--- src/rtl/sync_array.sv ---
// sync_array: multi-channel synchroniser in the destination clock domain.
// Each channel carries an independent word through a Stages-deep flop chain.
// An optional stability filter rejects short-lived values, and the result
// can optionally be Gray-decoded. dout is registered, and a one-cycle
// 'changed' strobe marks each update of each channel.

module sync_array #(
    parameter int          Channels     = 2,
    parameter int          ChannelWidth = 4,
    parameter int          Stages       = 2,
    parameter logic [31:0] InitValue    = 32'h0000_0000,
    parameter int          StableCycles = 0,
    parameter int          GrayDecode   = 0
) (
    input  logic                             clk,
    input  logic                             rst,
    input  logic [Channels*ChannelWidth-1:0] din,
    output logic [Channels*ChannelWidth-1:0] dout,
    output logic [Channels-1:0]              changed
);

    // Parameter range checks, resolved at elaboration time.
    if ((Channels < 1) || (Channels > 16)) begin : g_bad_channels
        $error("sync_array: Channels must be in 1..16");
    end
    if ((ChannelWidth < 1) || (ChannelWidth > 32)) begin : g_bad_width
        $error("sync_array: ChannelWidth must be in 1..32");
    end
    if ((Stages < 1) || (Stages > 8)) begin : g_bad_stages
        $error("sync_array: Stages must be in 1..8");
    end
    if ((StableCycles < 0) || (StableCycles > 255)) begin : g_bad_stable
        $error("sync_array: StableCycles must be in 0..255");
    end
    if ((GrayDecode != 0) && (GrayDecode != 1)) begin : g_bad_gray
        $error("sync_array: GrayDecode must be 0 or 1");
    end

    // Gray-to-binary: the MSB passes through, every lower bit is the XOR
    // of the binary bit above it and its own Gray bit.
    function automatic logic [ChannelWidth-1:0] gray2bin(input logic [ChannelWidth-1:0] g);
        logic [ChannelWidth-1:0] b;
        b = g;
        for (int k = ChannelWidth - 2; k >= 0; k--) begin
            b[k] = b[k+1] ^ g[k];
        end
        return b;
    endfunction

    // Output encoding applied to every value loaded into dout.
    function automatic logic [ChannelWidth-1:0] decode(input logic [ChannelWidth-1:0] x);
        logic [ChannelWidth-1:0] y;
        if (GrayDecode != 0) begin
            y = gray2bin(x);
        end else begin
            y = x;
        end
        return y;
    endfunction

    localparam int                      CntW     = (StableCycles < 1) ? 1 : $clog2(StableCycles + 1);
    localparam logic [ChannelWidth-1:0] InitRaw  = InitValue[ChannelWidth-1:0];
    localparam logic [ChannelWidth-1:0] InitOut  = decode(InitRaw);
    localparam logic [CntW-1:0]         CntMax   = CntW'(StableCycles);
    localparam logic [CntW-1:0]         CntOne   = CntW'(32'd1);
    localparam logic [CntW-1:0]         CntZero  = CntW'(32'd0);
    localparam bit                      FilterOn = (StableCycles != 0);

    for (genvar ch = 0; ch < Channels; ch++) begin : g_chan
        logic [ChannelWidth-1:0] sync_r [Stages];
        logic [ChannelWidth-1:0] tail_s;
        logic [ChannelWidth-1:0] held_r;
        logic [ChannelWidth-1:0] held_s;
        logic [ChannelWidth-1:0] cand_r;
        logic [ChannelWidth-1:0] cand_s;
        logic [ChannelWidth-1:0] dout_r;
        logic [ChannelWidth-1:0] dout_s;
        logic [CntW-1:0]         cnt_r;
        logic [CntW-1:0]         cnt_s;
        logic                    chg_r;
        logic                    chg_s;

        // Synchroniser chain: plain shift, first stage samples the async input.
        always_ff @(posedge clk) begin
            if (rst) begin
                for (int k = 0; k < Stages; k++) begin
                    sync_r[k] <= InitRaw;
                end
            end else begin
                sync_r[0] <= din[ch*ChannelWidth +: ChannelWidth];
                for (int k = 1; k < Stages; k++) begin
                    sync_r[k] <= sync_r[k-1];
                end
            end
        end

        assign tail_s = sync_r[Stages-1];

        // Update decision: direct pass in bypass mode, otherwise a candidate
        // must be seen unchanged for StableCycles+1 edges before it is accepted.
        always_comb begin
            held_s = held_r;
            cand_s = cand_r;
            cnt_s  = cnt_r;
            dout_s = dout_r;
            chg_s  = 1'b0;
            if (!FilterOn) begin
                if (tail_s != held_r) begin
                    held_s = tail_s;
                    dout_s = decode(tail_s);
                    chg_s  = 1'b1;
                end else begin
                    chg_s  = 1'b0;
                end
            end else if (tail_s == held_r) begin
                // Back to the held value: any pending candidate is dropped.
                cnt_s  = CntZero;
                cand_s = tail_s;
                chg_s  = 1'b0;
            end else if (tail_s != cand_r) begin
                // A different value restarts qualification from zero.
                cand_s = tail_s;
                cnt_s  = CntZero;
                chg_s  = 1'b0;
            end else if (cnt_r != CntMax) begin
                cnt_s  = cnt_r + CntOne;
                chg_s  = 1'b0;
            end else begin
                held_s = tail_s;
                dout_s = decode(tail_s);
                cnt_s  = CntZero;
                chg_s  = 1'b1;
            end
        end

        // Held value, candidate, counter and output registers.
        always_ff @(posedge clk) begin
            if (rst) begin
                held_r <= InitRaw;
                cand_r <= InitRaw;
                cnt_r  <= CntZero;
                dout_r <= InitOut;
                chg_r  <= 1'b0;
            end else begin
                held_r <= held_s;
                cand_r <= cand_s;
                cnt_r  <= cnt_s;
                dout_r <= dout_s;
                chg_r  <= chg_s;
            end
        end

        assign dout[ch*ChannelWidth +: ChannelWidth] = dout_r;
        assign changed[ch]                           = chg_r;
    end

endmodule

--- config.mk ---
export PLATFORM = ihp-sg13g2
export DESIGN_NAME = sync_array
export DESIGN_NICKNAME = d
export VERILOG_FILES = /design/src/rtl/sync_array.sv
export SDC_FILE = /design/constraint.sdc
export NUM_CORES = 1
export LEC_CHECK = 0
export ABC_AREA = 1
export BUFFER_PORTS_ARGS = -buffer_cell sg13g2_buf_2
export CELL_PAD_IN_SITES_DETAIL_PLACEMENT = 0
export CELL_PAD_IN_SITES_GLOBAL_PLACEMENT = 1
export CORE_MARGIN = 30
export CORE_UTILIZATION = 45
export DETAILED_ROUTE_END_ITERATION = 8
export HOLD_SLACK_MARGIN = 0.12
export PLACE_DENSITY = 0.83
export SLEW_MARGIN = 10
export SYNTH_ARGS = -nofsm -noshare
export SYNTH_HDL_FRONTEND = slang
export SYNTH_SLANG_ARGS = --single-unit
--- constraint.sdc ---
create_clock -name clk -period 1.1 [get_ports clk]
set_input_delay 0.165 -clock clk [delete_from_list [all_inputs] [get_ports clk]]
set_output_delay 0.165 -clock clk [all_outputs]
set_load 0.02 [all_outputs]
==> results of run 1 <==
## logic make-up (layout without fill, tap and decap cells)
kind of cell | Yosys count | in the layout | synth area share, %
other cells | 1 | 26 | 0.411
xor+xnor | 8 | 8 | 6.57
buf+inv | 6 | 41 | 5.13
flops | 26 | 26 | 72.1
simple gates | 32 | 32 | 15.8
## cells in the mapped netlist
master     n
buf_8      3
inv_1      1
nand2_1    4
nor2b_1   26
nor2_1     2
xnor2_1    8
dfrbpq_1  26
tiehi      1
buf_1      2
## layer usage
metal | share of wire (%) | GRT usage [%] | up-vias
Metal3 | 41 | 3.55 | 0
Metal2 | 59 | 5.60 | 167
Metal1 | - | - | 331
Metal4 | 0 | 0 | 0
Metal5 | 0 | 0 | -
## worst reg2reg max path, stage by stage, from the launching register on
cell	delay (ps)
dfrbpq_1	200
xnor2_1	100
nand2_1	70
nor2_1	80
nor2b_1	50
## sequential cells by signal, indices dropped and copies added, names as in the netlist
signal	count
g_chan.held_r	4
g_chan.sync_r	16
g_chan.dout_r	4
g_chan.chg_r	2
## worst paths after layout
path / endpoint / start / slack (ps)
hold reg to reg: g_chan[1].sync_r[0][5] / g_chan[1].sync_r[0][1] / 260
setup / recovery: g_chan[0].sync_r[0][2] / rst / 140
setup reg to reg: g_chan[0].chg_r / g_chan[0].dout_r[2] / 510
hold / removal: g_chan[1].sync_r[0][5] / g_chan[1].sync_r[0][1] / 260
## power breakdown
| group | switching (mW) | internal (mW) | total [mW] |
|---|---|---|---|
| sequential | 0.00897 | 1.31 | 1.32 |
| combinational | 0.0453 | 0.0649 | 0.110 |
| clock | 0.178 | 0.0967 | 0.275 |
## final cells by class
class	count	area (um2)
Clock buffer	5	45.4
Clock inverter	2	10.9
Fill cell	199	1480
Inverter	1	5.44
Multi-Input combinational cell	40	396
Sequential cell	26	1270
Tie cell	26	189
Timing Repair Buffer	33	374
## what timing repair did
action                                 in CTS  in global routing
hold buffers                               10                  1
setup buffers                               0                  0
endpoints found under the hold margin       8                  1
==> flow_metrics.env, run 1 <==
export IMPL_cts_root_buf="buf_2"
export IMPL_status="completed"
export IMPL_hpwl_um=1710
export IMPL_final_nets=143
export IMPL_setup_viol_count_final=0
export IMPL_yosysTopAreaCellShare_pct=72.1
export IMPL_placedCellCount=115
export IMPL_crit_path_top_delay_cell="dlygate4sd3_1"
export IMPL_cp_num_buf_inv=3
export IMPL_crit_top_cell="dlygate4sd3_1"
export IMPL_antenna_found_initial=0
export IMPL_crit_arrival_ps=1040
export IMPL_reg2reg_depth=4
export IMPL_drv_fanout=0
export IMPL_slew_violations=0
export IMPL_crit_family="buffers and inverters"
export IMPL_path_clk_slew_ps=70
export IMPL_grt_pass1_wl_um=3510
export IMPL_wl_um=2290
export IMPL_rsz0062_at_grt="false"
export IMPL_relSlewSlack_pct=94.5
export IMPL_critical_path_required_ps=1180
export IMPL_finalInstanceArea_um2=2290
export IMPL_worst_slew_pin_slew_ps=139
export IMPL_fin_crit_sh_pct=87.4
export IMPL_dp_slack_ps=413
export IMPL_clock_tree_buffer_depth=2
export IMPL_netlist_instances=73
export IMPL_track_usage_pct=2.23
export IMPL_initial_core_util_pct=46.8
export IMPL_io_pins=20
export IMPL_gp_congestion=0.501
export IMPL_yosysTopAreaCell="dfrbpq_1"
export IMPL_maxCapViolations=0
export IMPL_ir_worst_vdd_mv=2.50
export IMPL_synth_area_top_cells="dfrbpq_1, nor2b_1, xnor2_1"
export IMPL_worst_setup_path_start_kind="input pin"
export IMPL_crit_chain="dlygate4sd3_1 > buf_2 > nor2b_1 > dlygate4sd3_1"
export IMPL_grt_ovfl_total=0
export IMPL_endpoint_kind="flop"
export IMPL_die_area_um2=15000
export IMPL_grt_max_degree=9
export IMPL_period_minus_slack_ps=961
export IMPL_yosysWarnings=1
export IMPL_n_antenna_cell=0
export IMPL_p_total_mw=1.70
export IMPL_tritoncts="done"
export IMPL_cts_inserted_buffers=5
export IMPL_cts_resized=0
export IMPL_layout_common_cells="nor2b_1, dfrbpq_1, tiehi"
export IMPL_crit_cells=4
export IMPL_ant_nets=0
export IMPL_first_global_vias=535
export IMPL_syn_cell_area_um2=1770
export IMPL_fmax_mhz=1040
export IMPL_final_cells=133
export IMPL_hold_viol=0
export IMPL_metal3_length_um=948
export IMPL_areaGrowthSynthToFinish_pct=29.8
export IMPL_holdCritPathClass="reg2reg"
export IMPL_place_area_um2=2060
export IMPL_wl_metal4_um=0
export IMPL_powerDensity_nw_per_um2=743
export IMPL_vias=498
export IMPL_crit_path_max_incr_delay_ps=360
export IMPL_dr_first_iter_drc_count=17
export IMPL_drive_above_1_share_pct=18.0
export IMPL_insertion_delay_ps=200
export IMPL_cts_sinks=26
export IMPL_die_h_um=123
export IMPL_io_buffers=19
export IMPL_finalWorstSetupSlack_ps=139
export IMPL_clock_skew_ps=5.53
export IMPL_n_tap_cell=0
export IMPL_p_leak_nw=104
export IMPL_route_detailed_drc=0
export IMPL_coreArea_um2=3770
export IMPL_timing_hold_ws_ps=261
export IMPL_num_rows=16
export IMPL_crit_type="in2reg"
export IMPL_setup_tns_ps=0
export IMPL_crit_fanout=8
export IMPL_wl_metal2_um=1340
export IMPL_detail_route_wl_per_cell_um=17.2
export IMPL_avgSynthCellArea_um2=24.2
export IMPL_synth_cell_types=9
export IMPL_htreeDepth=2
export IMPL_first_pass_iters=2
export IMPL_utilization_pct=60.8
export IMPL_ys_ff_latch=26
export IMPL_die_w_um=123
export IMPL_hold_depth=1
export IMPL_ys_seq_area_share_pct=72.1
export IMPL_via_per_inst=3.74
Power figures use the tool's default switching activity.
==> run 2, diff against run 1 <==
--- a/config.mk
+++ b/config.mk
@@ -7,13 +7,13 @@
 export LEC_CHECK = 0
 export ABC_AREA = 1
 export BUFFER_PORTS_ARGS = -buffer_cell sg13g2_buf_2
-export CELL_PAD_IN_SITES_DETAIL_PLACEMENT = 0
+export CELL_PAD_IN_SITES_DETAIL_PLACEMENT = 1
 export CELL_PAD_IN_SITES_GLOBAL_PLACEMENT = 1
 export CORE_MARGIN = 30
 export CORE_UTILIZATION = 45
 export DETAILED_ROUTE_END_ITERATION = 8
 export HOLD_SLACK_MARGIN = 0.12
-export PLACE_DENSITY = 0.83
+export PLACE_DENSITY = 0.86
 export SLEW_MARGIN = 10
 export SYNTH_ARGS = -nofsm -noshare
 export SYNTH_HDL_FRONTEND = slang
==> flow_metrics.env, run 2 (synthesis gave the netlist of run 1 again) <==
export IMPL_ir_worst_vdd_mv=3.97
export IMPL_antenna_found_initial=0
export IMPL_reg2reg_depth=4
export IMPL_io_buffers=19
export IMPL_relSlewSlack_pct=94.8
export IMPL_crit_fanout=8
export IMPL_worst_slew_pin_slew_ps=130
export IMPL_grt_pass1_wl_um=3870
export IMPL_die_h_um=123
export IMPL_htreeDepth=2
export IMPL_reg2reg_to="g_chan[1].chg_r"
export IMPL_reg_top3="g_chan.sync_r: 16 flops, g_chan.dout_r: 4 flops, g_chan.held_r: 4 flops"
export IMPL_detail_route_wl_per_cell_um=19.0
export IMPL_status="completed"
export IMPL_powerDensity_nw_per_um2=744
export IMPL_endpoint_kind="flop"
export IMPL_worst_setup_path_start_kind="input pin"
export IMPL_drv_fanout=0
export IMPL_cts_sinks=26
export IMPL_grt_max_degree=9
export IMPL_p_leak_nw=92.9
export IMPL_first_pass_iters=4
export IMPL_final_cells=133
export IMPL_clock_tree_buffer_depth=2
export IMPL_rr_startpoint="g_chan[1].held_r[1]"
export IMPL_io_pins=20
export IMPL_dp_slack_ps=437
export IMPL_setup_tns_ps=0
export IMPL_min_from="g_chan[0].sync_r[0][3]"
export IMPL_utilization_pct=60.8
export IMPL_initial_core_util_pct=46.8
export IMPL_path_clk_slew_ps=70
export IMPL_period_minus_slack_ps=984
export IMPL_wl_um=2530
export IMPL_vias=535
export IMPL_placedCellCount=115
export IMPL_tritoncts="done"
export IMPL_grt_ovfl_total=0
export IMPL_route_detailed_drc=0
export IMPL_hold_viol=0
export IMPL_power_switching_mw=0.236
export IMPL_maxCapViolations=0
export IMPL_die_area_um2=15000
export IMPL_timing_hold_ws_ps=266
export IMPL_finalInstanceArea_um2=2300
export IMPL_r2r_slack_ps=490
export IMPL_ant_nets=0
export IMPL_setup_viol_count_final=0
export IMPL_holdCritPathClass="reg2reg"
export IMPL_layout_common_cells="nor2b_1, dfrbpq_1, tiehi"
export IMPL_seqPwrFrac_pct=77.3
export IMPL_n_fill_cell=234
export IMPL_p_int_mw=1.47
export IMPL_rsz0062_at_grt="false"
export IMPL_num_rows=16
export IMPL_clock_skew_ps=3.17
export IMPL_critical_path_required_ps=1180
export IMPL_largest_register_ffs=16
export IMPL_p_total_mw=1.71
export IMPL_crit_type="in2reg"
export IMPL_hpwl_um=1960
export IMPL_hold_depth=1
export IMPL_areaGrowthSynthToFinish_pct=29.9
export IMPL_clockPowerShare_pct=16.2
export IMPL_crit_arrival_ps=1070
export IMPL_slew_violations=0
export IMPL_power_share_combinational_pct=6.6
export IMPL_final_nets=143
export IMPL_die_w_um=123
export IMPL_coreArea_um2=3770
export IMPL_n_tap_cell=0
export IMPL_track_usage_pct=2.48
export IMPL_first_global_vias=573
export IMPL_cts_root_buf="buf_2"
export IMPL_drive_above_1_share_pct=18.8
export IMPL_hold_path_end="g_chan[0].sync_r[0][7]"
export IMPL_swShare_pct=13.8
export IMPL_finalWorstSetupSlack_ps=116
export IMPL_place_area_um2=2060
export IMPL_via_per_inst=4.02
export IMPL_dr_first_iter_drc_count=14
export IMPL_fmax_mhz=1020
export IMPL_n_antenna_cell=0
export IMPL_insertion_delay_ps=200
export IMPL_cts_inserted_buffers=5
export IMPL_fin_crit_sh_pct=89.5
export IMPL_max_flop_register="g_chan.sync_r"
export IMPL_gp_congestion=0.499
-- run 2: critical path: stages --
cell	delay (ps)
dlygate4sd3_1	360
buf_2	110
nor2b_1	60
dlygate4sd3_1	370
-- run 2: layout make-up --
class	instances	area, um2	area share [%]
tie cells	26	189	8.22
clock buffers	5	45.4	1.98
multi-input cells	40	396	17.2
inverters	1	5.44	0.237
repair buffers	33	376	16.4
flip-flops and latches	26	1270	55.5
clock inverters	2	10.9	0.474
-- run 2: per-layer routing --
layer / wire length [um] / track usage (%) / vias to the layer above
Metal1: - / - / 330
Metal2: 1530 / 6.73 / 201
Metal3: 991 / 3.55 / 4
Metal4: 10 / 0 / 0
Metal5: 0 / 0 / -
-- run 2: what timing repair did --
action	in CTS	in global routing
setup buffers	0	0
hold buffers	11	0
gates resized for setup	0	0
endpoints found under the hold margin	9	0
-- run 2: worst max path at each step --
stage	slack (ps)	start	end
2_1_floorplan	500	g_chan[0].dout_r[0]	g_chan[0].chg_r
3_3_place_gp	480	rst	g_chan[0].chg_r
3_5_place_dp	440	rst	g_chan[1].chg_r
4_1_cts	140	rst	g_chan[1].sync_r[0][0]
5_1_grt	90	rst	g_chan[1].sync_r[0][0]
6_report	120	rst	g_chan[1].sync_r[0][0]
-- run 2: power groups by stage --
stage | Combinational (mW) | Clock (mW) | Sequential, mW
CTS | 0.112 | 0.286 | 1.32
finish | 0.112 | 0.276 | 1.32
global route | 0.125 | 0.318 | 1.32
global placement | 0.0853 | 0 | 1.34
detailed placement | 0.0878 | 0 | 1.34
floorplan | 0.0665 | 0 | 1.35
==> run 3, diff against run 2 <==
--- a/config.mk
+++ b/config.mk
@@ -13,7 +13,7 @@
 export CORE_UTILIZATION = 45
 export DETAILED_ROUTE_END_ITERATION = 8
 export HOLD_SLACK_MARGIN = 0.12
-export PLACE_DENSITY = 0.86
+export PLACE_DENSITY = 0.8
 export SLEW_MARGIN = 10
 export SYNTH_ARGS = -nofsm -noshare
 export SYNTH_HDL_FRONTEND = slang
==> flow_metrics.env, run 3 (synthesis gave the netlist of run 1 again) <==
export IMPL_grt_max_degree=9
export IMPL_worst_setup_path_start_kind="input pin"
export IMPL_p_leak_nw=93.7
export IMPL_n_fill_cell=234
export IMPL_reg2reg_depth=4
export IMPL_via_per_inst=3.87
export IMPL_cts_inserted_buffers=5
export IMPL_utilization_pct=60.1
export IMPL_dr_first_iter_drc_count=10
export IMPL_max_flop_register="g_chan.sync_r"
export IMPL_grt_ovfl_total=0
export IMPL_setup_tns_ps=0
export IMPL_htreeDepth=2
export IMPL_initial_core_util_pct=46.8
export IMPL_num_rows=16
export IMPL_maxCapViolations=0
export IMPL_setup_viol_count_final=0
export IMPL_path_clk_slew_ps=70
export IMPL_io_buffers=19
export IMPL_reg_top3="g_chan.sync_r: 16 flops, g_chan.dout_r: 4 flops, g_chan.held_r: 4 flops"
export IMPL_tritoncts="done"
export IMPL_cts_sinks=26
export IMPL_cts_root_buf="buf_2"
export IMPL_gp_congestion=0.500
export IMPL_fmax_mhz=1310
export IMPL_n_antenna_cell=0
export IMPL_die_w_um=123
export IMPL_vias=511
export IMPL_post_cts_setup_buffers=0
export IMPL_grt_pass1_wl_um=3720
export IMPL_cts_hold_buf=9
export IMPL_detail_route_wl_per_cell_um=18.1
export IMPL_layout_common_cells="nor2b_1, dfrbpq_1, tiehi"
export IMPL_relSlewSlack_pct=94.4
export IMPL_hold_depth=1
export IMPL_hold_viol=0
export IMPL_first_global_vias=582
export IMPL_min_from="g_chan[0].sync_r[0][1]"
export IMPL_track_usage_pct=2.34
export IMPL_multi_input_area_um2=396
export IMPL_hold_path_end="g_chan[0].sync_r[0][5]"
export IMPL_rsz0062_at_grt="false"
export IMPL_r2r_slack_ps=510
export IMPL_route_detailed_drc=0
export IMPL_critical_path_required_ps=1170
export IMPL_coreArea_um2=3770
export IMPL_drive_above_1_share_pct=18.2
export IMPL_slew_violations=0
export IMPL_endpoint_kind="flop"
export IMPL_period_minus_slack_ps=766
export IMPL_areaGrowthSynthToFinish_pct=28.3
export IMPL_timing_hold_ws_ps=266
export IMPL_reg2reg_to="g_chan[1].chg_r"
export IMPL_powerDensity_nw_per_um2=752
export IMPL_rr_startpoint="g_chan[1].held_r[0]"
export IMPL_antenna_found_initial=0
export IMPL_seq_area_um2=1270
export IMPL_clock_skew_ps=3.68
export IMPL_crit_fanout=8
export IMPL_drv_fanout=0
export IMPL_fin_crit_sh_pct=69.6
export IMPL_first_pass_iters=2
export IMPL_hpwl_um=1910
export IMPL_holdCritPathClass="reg2reg"
export IMPL_ir_worst_vdd_mv=4.33
export IMPL_worst_slew_pin_slew_ps=141
export IMPL_crit_type="in2reg"
export IMPL_io_pins=20
export IMPL_crit_arrival_ps=840
export IMPL_clock_tree_buffer_depth=2
export IMPL_insertion_delay_ps=200
export IMPL_cts_resized=0
export IMPL_die_area_um2=15000
export IMPL_ant_nets=0
export IMPL_final_nets=142
export IMPL_largest_register_ffs=16
export IMPL_n_tap_cell=0
export IMPL_die_h_um=123
export IMPL_wl_um=2390
export IMPL_status="completed"
[run 3: worst max-delay path, cell delays in order]
cell,delay (ps)
dlygate4sd3_1,360
buf_2,100
buf_1,140
nor2b_1,80
[run 3: metal layers]
layer	routed length (um)	up-vias	track usage [%]	share of wire [%]
Metal4	0	0	0	0
Metal5	0	-	0	0
Metal1	-	328	-	-
Metal2	1370	183	5.84	57
Metal3	1020	0	3.74	43
[run 3: report_power, final]
group          switching [mW]  internal, mW  total (mW)
sequential            0.00950          1.31        1.32
combinational          0.0450        0.0616       0.107
clock                   0.183        0.0969       0.280
[run 3: cell type report]
cell class | count | area share (%)
multi-input combinational | 40 | 17.4
timing repair buffer | 32 | 15.4
sequential | 26 | 56.2
tie | 26 | 8.32
clock inverter | 2 | 0.480
inverter | 1 | 0.240
clock buffer | 5 | 2.00
[run 3: worst max path at each step]
| stage | startpoint | end | slack, ps | cells after the start |
|---|---|---|---|---|
| CTS | rst | g_chan[1].sync_r[0][6] | 330 | 4 |
| detailed placement | rst | g_chan[1].sync_r[0][4] | 500 | 3 |
| floorplan | g_chan[0].dout_r[0] | g_chan[0].chg_r | 500 | 4 |
| global route | rst | g_chan[1].sync_r[0][6] | 330 | 4 |
| global placement | rst | g_chan[1].sync_r[0][4] | 530 | 3 |
| finish | rst | g_chan[1].sync_r[0][6] | 330 | 4 |
[run 3: metrics by stage]
stage	cells	power, mW	area [um2]	setup WS [ps]
4_1_cts	132	1.72	2270	335
2_1_floorplan	98	1.41	1950	500
5_1_grt	132	1.76	2270	325
3_5_place_dp	116	1.43	2060	495
6_report	132	1.71	2270	334
3_3_place_gp	116	1.43	2060	528
